File: src/rtl/instruction_fetch_unit_pkg.sv
// ISA-level constants shared by the fetch unit and the instruction decoder.
//   PC_WIDTH     program counter / program memory address width
//   INSTR_WIDTH  instruction word width
//   STACK_DEPTH  hardware return stack entries
//   NOP_WORD     word held in the instruction register after flush/reset
// Also holds the field widths used to assemble PC jump and PCL-write targets.
package instruction_fetch_unit_pkg;

  localparam int PC_WIDTH    = 13;
  localparam int INSTR_WIDTH = 14;
  localparam int STACK_DEPTH = 8;
  localparam logic [INSTR_WIDTH-1:0] NOP_WORD = 14'h0000;

  // GOTO/CALL carry an 11-bit literal; PCLATH[4:3] supplies the page bits.
  localparam int JMP_LIT_W = 11;
  localparam int PCLATH_W  = 5;
  localparam int PCL_W     = 8;

endpackage

File: src/rtl/return_stack.sv
// Circular hardware return stack.
//   clk, rst    clock, synchronous active-high reset
//   push, pop   push din / pop top (pop wins if both are high)
//   din         value to push
//   top         entry the next pop will return (entry below the pointer)
//   ovf, unf    sticky overflow / underflow flags
// The pointer wraps modulo DEPTH so a push on a full stack silently
// overwrites the oldest entry; count only tracks validity for the flags.
module return_stack #(
  parameter int DEPTH = 8,
  parameter int WIDTH = 13
) (
  input  logic             clk,
  input  logic             rst,
  input  logic             push,
  input  logic             pop,
  input  logic [WIDTH-1:0] din,
  output logic [WIDTH-1:0] top,
  output logic             ovf,
  output logic             unf
);

  localparam int PW = $clog2(DEPTH);
  localparam logic [PW:0] FULL = (PW+1)'(DEPTH);

  logic [DEPTH-1:0][WIDTH-1:0] mem;
  logic [PW-1:0]               ptr;
  logic [PW-1:0]               ptr_dec;
  logic [PW:0]                 cnt;

  assign ptr_dec = ptr - 1'b1;
  assign top     = mem[ptr_dec];

  always_ff @(posedge clk) begin
    if (rst) begin
      ptr <= '0;
      cnt <= '0;
      ovf <= 1'b0;
      unf <= 1'b0;
    end else if (pop) begin
      // Empty pop still moves the pointer; the caller loads the wrapped entry.
      ptr <= ptr_dec;
      if (cnt == '0) unf <= 1'b1;
      else           cnt <= cnt - 1'b1;
    end else if (push) begin
      ptr <= ptr + 1'b1;
      if (cnt == FULL) ovf <= 1'b1;
      else             cnt <= cnt + 1'b1;
    end
  end

  // Contents are don't-care after reset, so storage carries no reset.
  always_ff @(posedge clk) begin
    if (!rst && push && !pop) mem[ptr] <= din;
  end

endmodule

File: src/rtl/instruction_fetch_unit.sv
// Instruction fetch unit: program counter, instruction register, program
// memory address port and the return stack.
//   clk, rst       clock, synchronous active-high reset
//   prog_addr      program memory address (= PC)
//   prog_data      program memory word at prog_addr
//   instr_current  instruction register, to the decoder
//   instr_rd_en    load prog_data into the instruction register
//   instr_flush    load NOP_WORD (wins over instr_rd_en)
//   pc_incr_en     PC <= PC+1
//   pc_j_en        PC <= {pclath[4:3], instr_current[10:0]}
//   push_en        push current PC (CALL)
//   pop_en         PC <= stack top (RETURN family)
//   pcl_wr_en      PC <= {pclath, pcl_wr_data}
//   pcl            PC[7:0]
//   stack_ovf/unf  sticky stack overflow / underflow
// PC priority: rst > pop > jump > PCL write > increment > hold.
module instruction_fetch_unit #(
  parameter int PC_WIDTH    = instruction_fetch_unit_pkg::PC_WIDTH,
  parameter int INSTR_WIDTH = instruction_fetch_unit_pkg::INSTR_WIDTH,
  parameter int STACK_DEPTH = instruction_fetch_unit_pkg::STACK_DEPTH,
  parameter logic [INSTR_WIDTH-1:0] NOP_WORD = instruction_fetch_unit_pkg::NOP_WORD
) (
  input  logic                   clk,
  input  logic                   rst,
  output logic [PC_WIDTH-1:0]    prog_addr,
  input  logic [INSTR_WIDTH-1:0] prog_data,
  output logic [INSTR_WIDTH-1:0] instr_current,
  input  logic                   instr_rd_en,
  input  logic                   instr_flush,
  input  logic                   pc_incr_en,
  input  logic                   pc_j_en,
  input  logic                   push_en,
  input  logic                   pop_en,
  input  logic                   pcl_wr_en,
  input  logic [7:0]             pcl_wr_data,
  input  logic [4:0]             pclath,
  output logic [7:0]             pcl,
  output logic                   stack_ovf,
  output logic                   stack_unf
);

  import instruction_fetch_unit_pkg::*;

  logic [PC_WIDTH-1:0]    pc, pc_nxt, stk_top;
  logic [INSTR_WIDTH-1:0] ir;

  return_stack #(
    .DEPTH (STACK_DEPTH),
    .WIDTH (PC_WIDTH)
  ) u_stack (
    .clk  (clk),
    .rst  (rst),
    .push (push_en),
    .pop  (pop_en),
    .din  (pc),
    .top  (stk_top),
    .ovf  (stack_ovf),
    .unf  (stack_unf)
  );

  always_comb begin
    pc_nxt = pc;
    if (pop_en)
      pc_nxt = stk_top;
    else if (pc_j_en)
      pc_nxt = PC_WIDTH'({pclath[PCLATH_W-1:PCLATH_W-2], ir[JMP_LIT_W-1:0]});
    else if (pcl_wr_en)
      pc_nxt = PC_WIDTH'({pclath, pcl_wr_data});
    else if (pc_incr_en)
      pc_nxt = pc + 1'b1;  // natural wrap at the top of the address space
  end

  always_ff @(posedge clk) begin
    if (rst) begin
      pc <= '0;
      ir <= NOP_WORD;
    end else begin
      pc <= pc_nxt;
      if (instr_flush)      ir <= NOP_WORD;
      else if (instr_rd_en) ir <= prog_data;
    end
  end

  assign prog_addr     = pc;
  assign pcl           = pc[PCL_W-1:0];
  assign instr_current = ir;

  // Decoder must never request push and pop together; hardware pops only.
  a_no_push_pop: assert property (@(posedge clk) disable iff (rst) !(push_en && pop_en));

endmodule

File: config.mk
export PLATFORM = ihp-sg13g2
export DESIGN_NAME = instruction_fetch_unit
export DESIGN_NICKNAME = d
export VERILOG_FILES = /design/src/rtl/instruction_fetch_unit_pkg.sv /design/src/rtl/return_stack.sv /design/src/rtl/instruction_fetch_unit.sv
export SDC_FILE = /design/constraint.sdc
export NUM_CORES = 1
export LEC_CHECK = 0
export ABC_AREA = 1
export BUFFER_PORTS_ARGS = -buffer_cell sg13g2_buf_2
export CORE_AREA = 22 22 178 181
export DETAILED_ROUTE_END_ITERATION = 16
export DIE_AREA = 0 0 200 203
export PLACE_DENSITY = 0.72
export SLEW_MARGIN = 0
export SYNTH_ARGS = -nofsm -noshare
export SYNTH_HDL_FRONTEND = slang
export SYNTH_SLANG_ARGS = --single-unit
File: constraint.sdc
create_clock -name clk -period 3.2 [get_ports clk]
set_input_delay 0.64 -clock clk [delete_from_list [all_inputs] [get_ports clk]]
set_output_delay 0.64 -clock clk [all_outputs]
set_load 0.1 [all_outputs]
File: ihp-sg13g2_excerpts/config.mk
# From ihp-sg13g2/config.mk (excerpt)
# A value set with ?= is a default, which the design's own settings replace.
export DONT_USE_CELLS += \
sg13g2_lgcp_1 \
sg13g2_sighold \
sg13g2_slgcp_1 \
sg13g2_dfrbp_2
export CORE_MARGIN ?= 17.5
export PLACE_DENSITY ?= 0.65
export MIN_ROUTING_LAYER    ?= Metal2
export MAX_ROUTING_LAYER    ?= Metal5
File: ihp-sg13g2_excerpts/tech.lef
# From ihp-sg13g2/lef/sg13g2_tech.lef (excerpt)
LAYER Metal2
  TYPE ROUTING ;
  DIRECTION VERTICAL ;
  PITCH 0.48 ;
  WIDTH 0.20 ;
END Metal2
LAYER Metal3
  TYPE ROUTING ;
  DIRECTION HORIZONTAL ;
  PITCH 0.42 ;
  WIDTH 0.20 ;
END Metal3
LAYER Metal4
  TYPE ROUTING ;
  DIRECTION VERTICAL ;
  PITCH 0.48 ;
  WIDTH 0.20 ;
END Metal4
LAYER Metal5
  TYPE ROUTING ;
  DIRECTION HORIZONTAL ;
  PITCH 0.42 ;
  WIDTH 0.20 ;
END Metal5
# From ihp-sg13g2/lef/sg13g2_stdcell.lef (excerpt)
SITE CoreSite
  CLASS CORE ;
  SIZE 0.48 BY 3.78 ;
END CoreSite
File: ihp-sg13g2_excerpts/setRC.tcl
# From ihp-sg13g2/setRC.tcl (excerpt)
# Resistance in kohm and capacitance in pF, per um of wire. Final timing uses extracted values instead.
set_layer_rc -layer Metal2 -resistance 2.53519E-03 -capacitance 1.69121E-04
set_layer_rc -layer Metal3 -resistance 1.54329E-03 -capacitance 1.82832E-04
set_layer_rc -layer Metal4 -resistance 6.31424E-04 -capacitance 1.66454E-04
set_layer_rc -layer Metal5 -resistance 6.84051E-04 -capacitance 8.57431E-05
set_wire_rc -signal -resistance 2.07259E-03 -capacitance 1.73072E-04
set_wire_rc -clock -resistance 2.48603E-03 -capacitance 1.44812E-04
File: ihp-sg13g2_excerpts/cells.lib
/* Excerpt of the cell library that the flow read, with its values unchanged. It holds, for a
   selection of cell families, the type with the most total area after synthesis of the first run.
   Some cells of the worst setup path after layout of the first run are included. Some of that
   path's arcs have their delay table, in full. The other tables are samples, cut to their first
   index points. Other cells, attributes and tables are omitted. */
/* ihp-sg13g2/lib/sg13g2_stdcell_typ_1p20V_25C.lib */
library (sg13g2_stdcell_typ_1p20V_25C) {
  delay_model : table_lookup;
  capacitive_load_unit (1,pf);
  leakage_power_unit : "1pW";
  time_unit : "1ns";
  voltage_unit : "1V";
  input_threshold_pct_fall : 50;
  input_threshold_pct_rise : 50;
  nom_temperature : 25;
  nom_voltage : 1.2;
  output_threshold_pct_fall : 50;
  output_threshold_pct_rise : 50;
  slew_lower_threshold_pct_fall : 20;
  slew_lower_threshold_pct_rise : 20;
  slew_upper_threshold_pct_fall : 80;
  slew_upper_threshold_pct_rise : 80;
  operating_conditions (sg13g2_stdcell_typ_1p20V_25C) {
    process : 1;
    temperature : 25;
    voltage : 1.2;
  }
  power_lut_template (POWER_7x7ds1) {
    variable_1 : input_transition_time;
    variable_2 : total_output_net_capacitance;
  }
  lu_table_template (TIMING_DELAY_7x7ds1) {
    variable_1 : input_net_transition;
    variable_2 : total_output_net_capacitance;
  }
  power_lut_template (passive_POWER_7x1ds1) {
    variable_1 : input_transition_time;
  }
  cell (sg13g2_a21oi_2) {
    area : 14.5152;
    pin (Y) {
      direction : "output";
      function : "!((A1*A2)+B1)";
      max_capacitance : 0.6;
      timing () {
        related_pin : "A1";
        timing_sense : negative_unate;
        timing_type : combinational;
        cell_fall (TIMING_DELAY_7x7ds1) {
          index_1 ("0.0186, 0.0966, 0.174, 0.3294, 0.6408, 1.263, 2.5074");
          index_2 ("0.001, 0.0468, 0.078, 0.1296, 0.216, 0.36, 0.6");
          values ( \
            "0.0360945, 0.133629, 0.197825, 0.303535, 0.480483, 0.774502, 1.26474", \
            "0.0637239, 0.17566, 0.240317, 0.346135, 0.522742, 0.817585, 1.30751", \
            "0.0806653, 0.212489, 0.280869, 0.38807, 0.564745, 0.85905, 1.34941", \
            "0.103948, 0.270867, 0.350547, 0.467041, 0.647822, 0.942339, 1.43191", \
            "0.136403, 0.357858, 0.45845, 0.598073, 0.801582, 1.10925, 1.60085", \
            "0.179835, 0.48178, 0.614215, 0.795996, 1.04603, 1.40259, 1.93011", \
            "0.237309, 0.647697, 0.831107, 1.07427, 1.40553, 1.85557, 2.48591" \
          );
        }
      }
    }
    pin (A1) {
      direction : "input";
      capacitance : 0.00581304;
    }
    pin (A2) {
      direction : "input";
      capacitance : 0.00608028;
    }
    pin (B1) {
      direction : "input";
      capacitance : 0.00564011;
    }
  }
  cell (sg13g2_a22oi_1) {
    area : 10.8486;
    cell_leakage_power : 138.865;
    pin (Y) {
      direction : "output";
      function : "!((A1*A2)+(B1*B2))";
      max_capacitance : 0.3;
    }
    pin (A1) {
      direction : "input";
      capacitance : 0.00310361;
    }
    pin (A2) {
      direction : "input";
      capacitance : 0.00309569;
    }
    pin (B1) {
      direction : "input";
      capacitance : 0.00303787;
    }
    pin (B2) {
      direction : "input";
      capacitance : 0.00301539;
    }
  }
  cell (sg13g2_buf_1) {
    area : 7.2576;
    cell_leakage_power : 110.317;
    pin (X) {
      direction : "output";
      function : "A";
      max_capacitance : 0.3;
    }
    pin (A) {
      direction : "input";
      capacitance : 0.00226339;
    }
  }
  cell (sg13g2_dfrbpq_1) {
    area : 48.9888;
    cell_leakage_power : 510.516;
    pin (Q) {
      direction : "output";
      function : "IQ";
      max_capacitance : 0.3;
    }
    pin (CLK) {
      direction : "input";
      capacitance : 0.00276968;
      internal_power () {
        rise_power (passive_POWER_7x1ds1) {
          index_1 ("0.0186, 0.0966");
          values ( \
            "0.0110468, 0.0106605" \
          );
        }
      }
    }
    pin (D) {
      direction : "input";
      capacitance : 0.00141962;
    }
    pin (RESET_B) {
      direction : "input";
      capacitance : 0.00508666;
    }
    ff (IQ,IQN) {
      clear : "RESET_B'";
      clocked_on : "CLK";
      next_state : "D";
    }
  }
  cell (sg13g2_nand2_1) {
    area : 7.2576;
    cell_leakage_power : 81.2456;
    pin (Y) {
      direction : "output";
      function : "!(A*B)";
      max_capacitance : 0.3;
    }
    pin (A) {
      direction : "input";
      capacitance : 0.00288593;
    }
    pin (B) {
      direction : "input";
      capacitance : 0.00297812;
    }
  }
  cell (sg13g2_nand4_1) {
    area : 10.8864;
    pin (Y) {
      direction : "output";
      function : "!(A*B*C*D)";
      max_capacitance : 0.3;
      timing () {
        related_pin : "A";
        timing_sense : negative_unate;
        timing_type : combinational;
        cell_fall (TIMING_DELAY_7x7ds1) {
          index_1 ("0.0186, 0.0966, 0.174, 0.3294, 0.6408, 1.263, 2.5074");
          index_2 ("0.001, 0.0234, 0.039, 0.0648, 0.108, 0.18, 0.3");
          values ( \
            "0.0571422, 0.23621, 0.358715, 0.560983, 0.899797, 1.46363, 2.40448", \
            "0.0832838, 0.269501, 0.392465, 0.595222, 0.934148, 1.49842, 2.43911", \
            "0.101703, 0.302745, 0.426483, 0.629321, 0.968394, 1.53301, 2.47339", \
            "0.128065, 0.362824, 0.492718, 0.69756, 1.03638, 1.60097, 2.54196", \
            "0.166688, 0.458366, 0.607765, 0.829731, 1.17673, 1.74079, 2.68016", \
            "0.222943, 0.598115, 0.783269, 1.04512, 1.43144, 2.02012, 2.9652", \
            "0.306275, 0.798252, 1.03454, 1.36326, 1.83016, 2.50546, 3.51282" \
          );
        }
      }
    }
    pin (A) {
      direction : "input";
      capacitance : 0.00287103;
    }
    pin (B) {
      direction : "input";
      capacitance : 0.00301034;
    }
    pin (C) {
      direction : "input";
      capacitance : 0.00302907;
    }
    pin (D) {
      direction : "input";
      capacitance : 0.00299934;
    }
  }
  cell (sg13g2_o21ai_1) {
    area : 9.072;
    cell_leakage_power : 126.64;
    pin (Y) {
      direction : "output";
      function : "!((A1+A2)*B1)";
      max_capacitance : 0.3;
      internal_power () {
        related_pin : "B1";
        rise_power (POWER_7x7ds1) {
          index_1 ("0.0186, 0.0966, 0.174");
          index_2 ("0.001, 0.0234");
          values ( \
            "0.00172614, 0.00224959", \
            "0.00156982, 0.00200902", \
            "0.00172095, 0.00186158" \
          );
        }
      }
    }
    pin (A1) {
      direction : "input";
      capacitance : 0.00337155;
    }
    pin (A2) {
      direction : "input";
      capacitance : 0.0033406;
    }
    pin (B1) {
      direction : "input";
      capacitance : 0.00320963;
    }
  }
}
# The excerpt's cells in the synthesized netlist of the first run
# synth_cells_by_type
cell	n	total_area_um2
dfrbpq_1	140	6858.4
o21ai_1	143	1297.3
nand2_1	137	994.3
a22oi_1	55	596.7
buf_1	57	413.7
nand4_1	6	65.3
a21oi_2	3	43.5
other types (22)	194	1700.1
all cells	735	11969.3

# Worst setup path after layout of the first run, arc by arc
# Extracted parasitics: loads include the wires, and delays are computed at the effective capacitance, not at the whole load.
# layout_path_start
path_kind	register -> register
launch_clk_at_ns	0.3664
# layout_path_arcs
cell	pins	edge_in_out	wire_delay_in_ns	input_transition_ns	fanout	output_load_pF	arc_delay_ns	t_out_ns
dfrbpq_1	CLK->Q	rise->rise	0.0000	0.0231	7	0.0321	0.2476	0.6140
nand3_1	A->Y	rise->fall	0.0003	0.1355	5	0.0259	0.2498	0.8642
nor3_2	C->Y	fall->rise	0.0002	0.2352	5	0.0312	0.2527	1.1171
nand4_1	A->Y	rise->fall	0.0009	0.2461	4	0.0223	0.3194	1.4374
nor3_2	C->Y	fall->rise	0.0003	0.2971	3	0.0164	0.1872	1.6249
nand3_1	A->Y	rise->fall	0.0003	0.1675	2	0.0088	0.1414	1.7665
nand2_1	A->Y	fall->rise	0.0001	0.1133	1	0.0037	0.0568	1.8234
nand3_1	A->Y	rise->fall	0.0000	0.0432	1	0.0059	0.0824	1.9058
nand2_1	A->Y	fall->rise	0.0000	0.0830	1	0.0075	0.0639	1.9697
a21oi_2	A1->Y	rise->fall	0.0000	0.0512	1	0.0032	0.0527	2.0225
# layout_capture
t_arrival_ns	2.0225
required_time_ns	3.4478
slack_ns	1.4253

==> results of run 1 <==
-- placed cells by master (no fill, tap or decap) --
cell type  Yosys  final
o21ai_1      143    143
dfrbpq_1     140    140
tiehi          1    140
nand2_1      137    137
buf_2          3     72
buf_1         57     69
inv_1         46     58
a22oi_1       55     55
a21oi_1       46     46
buf_8          0     33
nand3_1       32     32
nor2_1        18     18
buf_16         0     16
a221oi_1       9      9
nor3_1         8      8
and2_1         6      6
nand4_1        6      6
nor3_2         4      4
xnor2_1        4      4
a21oi_2        3      3
inv_2          2      2
xor2_1         2      2
nor2_2         2      2
a21o_1         2      2
nor2b_1        2      2
nand3b_1       2      2
nand2b_1       1      1
nand2b_2       1      1
nand2_2        1      1
and3_1         1      1
-- state kept, by name, summed over array words and instances, names as in the netlist --
register	count
u_stack.mem	104
prog_addr	13
u_stack.unf	1
u_stack.cnt	4
u_stack.ovf	1
instr_current	14
u_stack.ptr	3
-- cells by family after synthesis --
group	share of synthesized area
xor+xnor	0.007276
other cells	0.0006063
flops	0.5730
compound gates	0.2098
buf+inv	0.06018
simple gates	0.1492
-- path summary, 6_finish.rpt --
path,end,slack (ns),cells after the start
max,prog_addr[12],1.43,9
min,u_stack.mem[18],0.29,2
max reg2reg,prog_addr[12],1.43,9
min reg2reg,u_stack.mem[18],0.29,2
-- final cells by class --
cell class | count | area (µm²) | area share
clock buffer | 49 | 1504 | 0.09864
clock inverter | 12 | 65.32 | 0.004284
inverter | 48 | 264.9 | 0.01737
multi-input combinational | 485 | 4385 | 0.2876
sequential | 140 | 6858 | 0.4498
tie | 140 | 1016 | 0.06664
timing repair buffer | 141 | 1154 | 0.07568
-- layer usage --
metal,vias to the layer above,wire length [µm],global-route usage
Metal1,3063,-,-
Metal2,2702,14200,0.2208
Metal3,144,10970,0.1341
Metal4,6,818,0.0009721
Metal5,-,57,0
-- power groups by stage --
stage | combinational, µW | clock [µW] | sequential (µW)
4_1_cts | 536 | 2140 | 2720
5_1_grt | 593 | 2230 | 2740
6_report | 539 | 2140 | 2720
3_5_place_dp | 531 | 0 | 2740
2_1_floorplan | 308 | 0 | 2800
3_3_place_gp | 522 | 0 | 2740
-- per-stage QoR --
step	area [µm²]	utilization	power (µW)	worst slack, ns	cells
6_report	15250	0.6326	5404	1.425	1015
5_1_grt	15250	0.6326	5562	1.222	1015
4_1_cts	15250	0.6326	5403	1.455	1015
3_5_place_dp	13680	0.5675	3272	1.230	954
3_3_place_gp	13680	0.5675	3260	1.240	954
2_1_floorplan	12980	-	3109	1.518	874
-- critical path, delay by kind of cell, from the launching register on --
family	cells	cell delay, ns
AND/OR/NAND/NOR	8	1.35
AO/OA/AOI/OAI	1	0.05
flip-flops	1	0.25
==> impl_metrics.env, run 1 <==
export IMPL_clkPwrFrac=0.397
export IMPL_drive_gt1_frac=0.1320
export IMPL_clk_latency_ns=0.37
export IMPL_vdd_drop_max_uv=8510
export IMPL_power_frac_seq=0.504
export IMPL_drtPass1Iterations=5
export IMPL_crit_type="register to register"
export IMPL_leakagePower_uw=0.6429
export IMPL_antenna_found_initial=0
export IMPL_io_pins=73
export IMPL_path_max_fanout=7
export IMPL_timing_fmax_mhz=563.5
export IMPL_cp_slowest_cell="nand4_1"
export IMPL_crit_chain="nand3_1 -> nor3_2 -> nand4_1 -> nor3_2 -> nand3_1 -> nand2_1 -> nand3_1 -> nand2_1 -> a21oi_2"
export IMPL_diodes=0
export IMPL_cts_tree="built"
export IMPL_hold_violations=0
export IMPL_ys_top_cells_by_area="dfrbpq_1, o21ai_1, nand2_1"
export IMPL_core_um2=24100
export IMPL_dieWidth_um=200
export IMPL_syn_mean_instance_area_um2=16.29
export IMPL_cts_sinks=140
export IMPL_h_tree_depth=5
export IMPL_fillers=1220
export IMPL_rsz0062_at_grt="false"
export IMPL_syn_area_um2=11970
export IMPL_vias=5915
export IMPL_route_detailed_drc=0
export IMPL_nets=1041
export IMPL_power_per_cell_area_nw_per_um2=354.4
export IMPL_syn2layout_area_growth_pct=27.37
export IMPL_port_buffers=72
export IMPL_netlist_instances=735
export IMPL_max_slew_worst_pin_slew_ns=0.3573
export IMPL_whs_ns=0.2886
export IMPL_grt_max_degree=17
export IMPL_gp_congestion=0.4809
export IMPL_num_rows=41
export IMPL_dp_hpwl_um=19530
export IMPL_drv_cap=0
export IMPL_hold_path_startpoint="u_stack.mem[18]"
export IMPL_setup_tns_ns=0
export IMPL_fin_crit_sh=0.5546
export IMPL_worst_setup_path_start_kind="register"
export IMPL_synthFlopType="dfrbpq_1"
export IMPL_start_util=0.4967
export IMPL_min_delay_path_class="register to register"
export IMPL_ctsHoldBuffers=0
export IMPL_slew_headroom=0.8575
export IMPL_cts_resized=0
export IMPL_cts_reportedPaths_clkPinSlew_ns=0.03
export IMPL_p_comb_frac=0.100
export IMPL_die_area_um2=40600
export IMPL_wire_per_inst_um=25.66
export IMPL_ys_seq_area_frac=0.5730
export IMPL_final_max_slew_violation_count=0
export IMPL_cts_setup_buffers=0
export IMPL_drv_fanout=1
export IMPL_detail_route_antenna_nets=0
export IMPL_taps=0
export IMPL_period_minus_slack_ns=1.775
export IMPL_gr_usage_all_layers=0.08676
export IMPL_crit_required_ns=3.45
export IMPL_path_common_cell="nand3_1"
export IMPL_max_stage_delay_ns=0.32
export IMPL_netlist_top_cells_count="o21ai_1, dfrbpq_1, nand2_1"
export IMPL_critical_path_arrival_ns=2.02
export IMPL_grt_pass1_wl_um=40380
export IMPL_synth_top_area_share=0.5730
export IMPL_gr_total_overflow=0
export IMPL_synth_top_cell_by_area="dfrbpq_1"
export IMPL_wl_um=26050
export IMPL_cp_end_kind="register"
export IMPL_skew_ns=0.008322
export IMPL_yosys_warnings=1
export IMPL_switching_power_uw=1121
export IMPL_r2r_start="prog_addr[0]"
export IMPL_setup_viol=0
export IMPL_drtIter0Drc=424
export IMPL_synth_seq_cells=140
export IMPL_ys_types=29
export IMPL_die_h_um=203
export IMPL_viasPerCell=5.828
export IMPL_violations="max-fanout violations"
export IMPL_switching_share=0.2074
export IMPL_critical_path_startpoint="prog_addr[0]"
export IMPL_cts_buffers=49
export IMPL_p_int_uw=4282
export IMPL_cts_path_max_buffers=3
export IMPL_grt_pass1_vias=5881
export IMPL_status="finished with violations"
export IMPL_root_buffer="buf_8"
export IMPL_yosysMostFrequentCell="o21ai_1"
Note: power is estimated with default switching activity, not from simulation.
==> run 2: changes to the inputs <==
- clock period: 3.2 -> 1.7 ns (I/O delays scaled with it)
==> impl_metrics.env, run 2 (same netlist as run 1, synthesis figures left out) <==
export IMPL_status="finished with violations"
export IMPL_violations="max-fanout violations"
export IMPL_detail_route_antenna_nets=0
export IMPL_antenna_found_initial=0
export IMPL_setup_tns_ns=0
export IMPL_diodes=0
export IMPL_num_rows=41
export IMPL_drtIter0Drc=354
export IMPL_grt_pass1_vias=5962
export IMPL_root_buffer="buf_8"
export IMPL_route_detailed_drc=0
export IMPL_cts_resized=0
export IMPL_drv_cap=0
export IMPL_wire_per_inst_um=25.51
export IMPL_fin_crit_sh=0.9115
export IMPL_start_util=0.4967
export IMPL_final_cell_mix="o21ai_1, dfrbpq_1, tiehi"
export IMPL_hold_violations=0
export IMPL_largest_reg_flops=104
export IMPL_cts_reportedPaths_clkPinSlew_ns=0.03
export IMPL_reg2reg_depth=10
export IMPL_nets=1060
export IMPL_cts_setup_buffers=0
export IMPL_gr_total_overflow=0
export IMPL_final_common_cell="o21ai_1"
export IMPL_gp_congestion=0.4746
export IMPL_clk_latency_ns=0.37
export IMPL_rsz0062_at_grt="false"
export IMPL_drive_gt1_frac=0.1441
export IMPL_taps=0
export IMPL_ctsHoldBuffers=0
export IMPL_h_tree_depth=5
export IMPL_syn2layout_area_growth_pct=29.24
export IMPL_dp_hpwl_um=19760
export IMPL_grt_pass1_wl_um=40740
export IMPL_vias=5973
export IMPL_crit_type="register to register"
export IMPL_path_max_fanout=7
export IMPL_drv_fanout=1
export IMPL_period_minus_slack_ns=1.550
export IMPL_power_per_cell_area_nw_per_um2=656.6
export IMPL_die_h_um=203
export IMPL_leakagePower_uw=0.6278
export IMPL_min_delay_path_class="primary input to register"
export IMPL_cp_end_kind="register"
export IMPL_cts_sinks=140
export IMPL_slew_headroom=0.8493
export IMPL_cts_tree="built"
export IMPL_timing_fmax_mhz=645.3
export IMPL_drtPass1Iterations=4
export IMPL_worst_setup_path_start_kind="register"
export IMPL_largest_register="u_stack.mem"
export IMPL_whs_path_depth=2
export IMPL_crit_required_ns=1.94
export IMPL_cts_buffers=49
export IMPL_whs_ns=0.1250
export IMPL_wl_um=26380
export IMPL_grt_max_degree=17
export IMPL_vdd_drop_max_uv=8891
export IMPL_max_slew_worst_pin_slew_ns=0.3779
export IMPL_port_buffers=72
export IMPL_dieWidth_um=200
export IMPL_setup_viol=0
export IMPL_gr_usage_all_layers=0.08756
export IMPL_viasPerCell=5.777
export IMPL_cts_path_max_buffers=3
export IMPL_critical_path_arrival_ns=1.79
export IMPL_skew_ns=0.005215
export IMPL_die_area_um2=40600
export IMPL_io_pins=73
export IMPL_final_max_slew_violation_count=0
export IMPL_core_um2=24100
## run 2: cell types whose count changed in the layout (fill, tap and decap cells not counted), sizes merged
cell  delta
buf     +19
## run 2: worst paths after layout
path,startpoint,endpoint,slack (ns)
min,instr_rd_en,instr_current[5],0.12
max,u_stack.ptr[1],prog_addr[7],0.15
max reg2reg,u_stack.ptr[1],prog_addr[7],0.15
min reg2reg,u_stack.mem[4],u_stack.mem[4],0.29
## run 2: layer usage
layer   GRT usage  vias to the layer above  wire, µm
Metal2     0.2255                     2725     14540
Metal1          -                     3098         -
Metal3     0.1325                      146     10950
Metal5          0                        -        12
Metal4   0.001836                        4       870
## run 2: critical path, cell delays in order, from the launching register on
cell and delay [ns]:
dfrbpq_1 0.21, nor2_1 0.17, nor2_1 0.07, nor2_1 0.17, inv_1 0.12, nor2_2 0.22
buf_1 0.18, nand3_1 0.09, nand2_1 0.06, a21o_1 0.08, a21oi_1 0.06
## run 2: layout make-up
cell class / count / area, µm²
Clock buffer: 49 / 1504
Clock inverter: 12 / 65.32
Fill cell: 1235 / 8631
Inverter: 48 / 264.9
Multi-Input combinational cell: 485 / 4385
Sequential cell: 140 / 6858
Tie cell: 140 / 1016
Timing Repair Buffer: 160 / 1377
## run 2: where the power goes
| part | total, µW | switching, µW | internal (µW) |
|---|---|---|---|
| Clock | 4010 | 1210 | 2810 |
| Combinational | 1030 | 725 | 300 |
| Sequential | 5120 | 158 | 4960 |
## run 2: stage by stage
stage	power, µW	util	setup slack, ns	area [µm²]	cells
2_1_floorplan	5852	-	0.01843	12980	874
6_report	10160	0.6419	0.1504	15470	1034
4_1_cts	10180	0.6413	0.1596	15460	1033
3_5_place_dp	6155	0.5762	0.1833	13890	972
5_1_grt	10490	0.6419	0.03512	15470	1034
3_3_place_gp	6129	0.5762	0.2078	13890	972
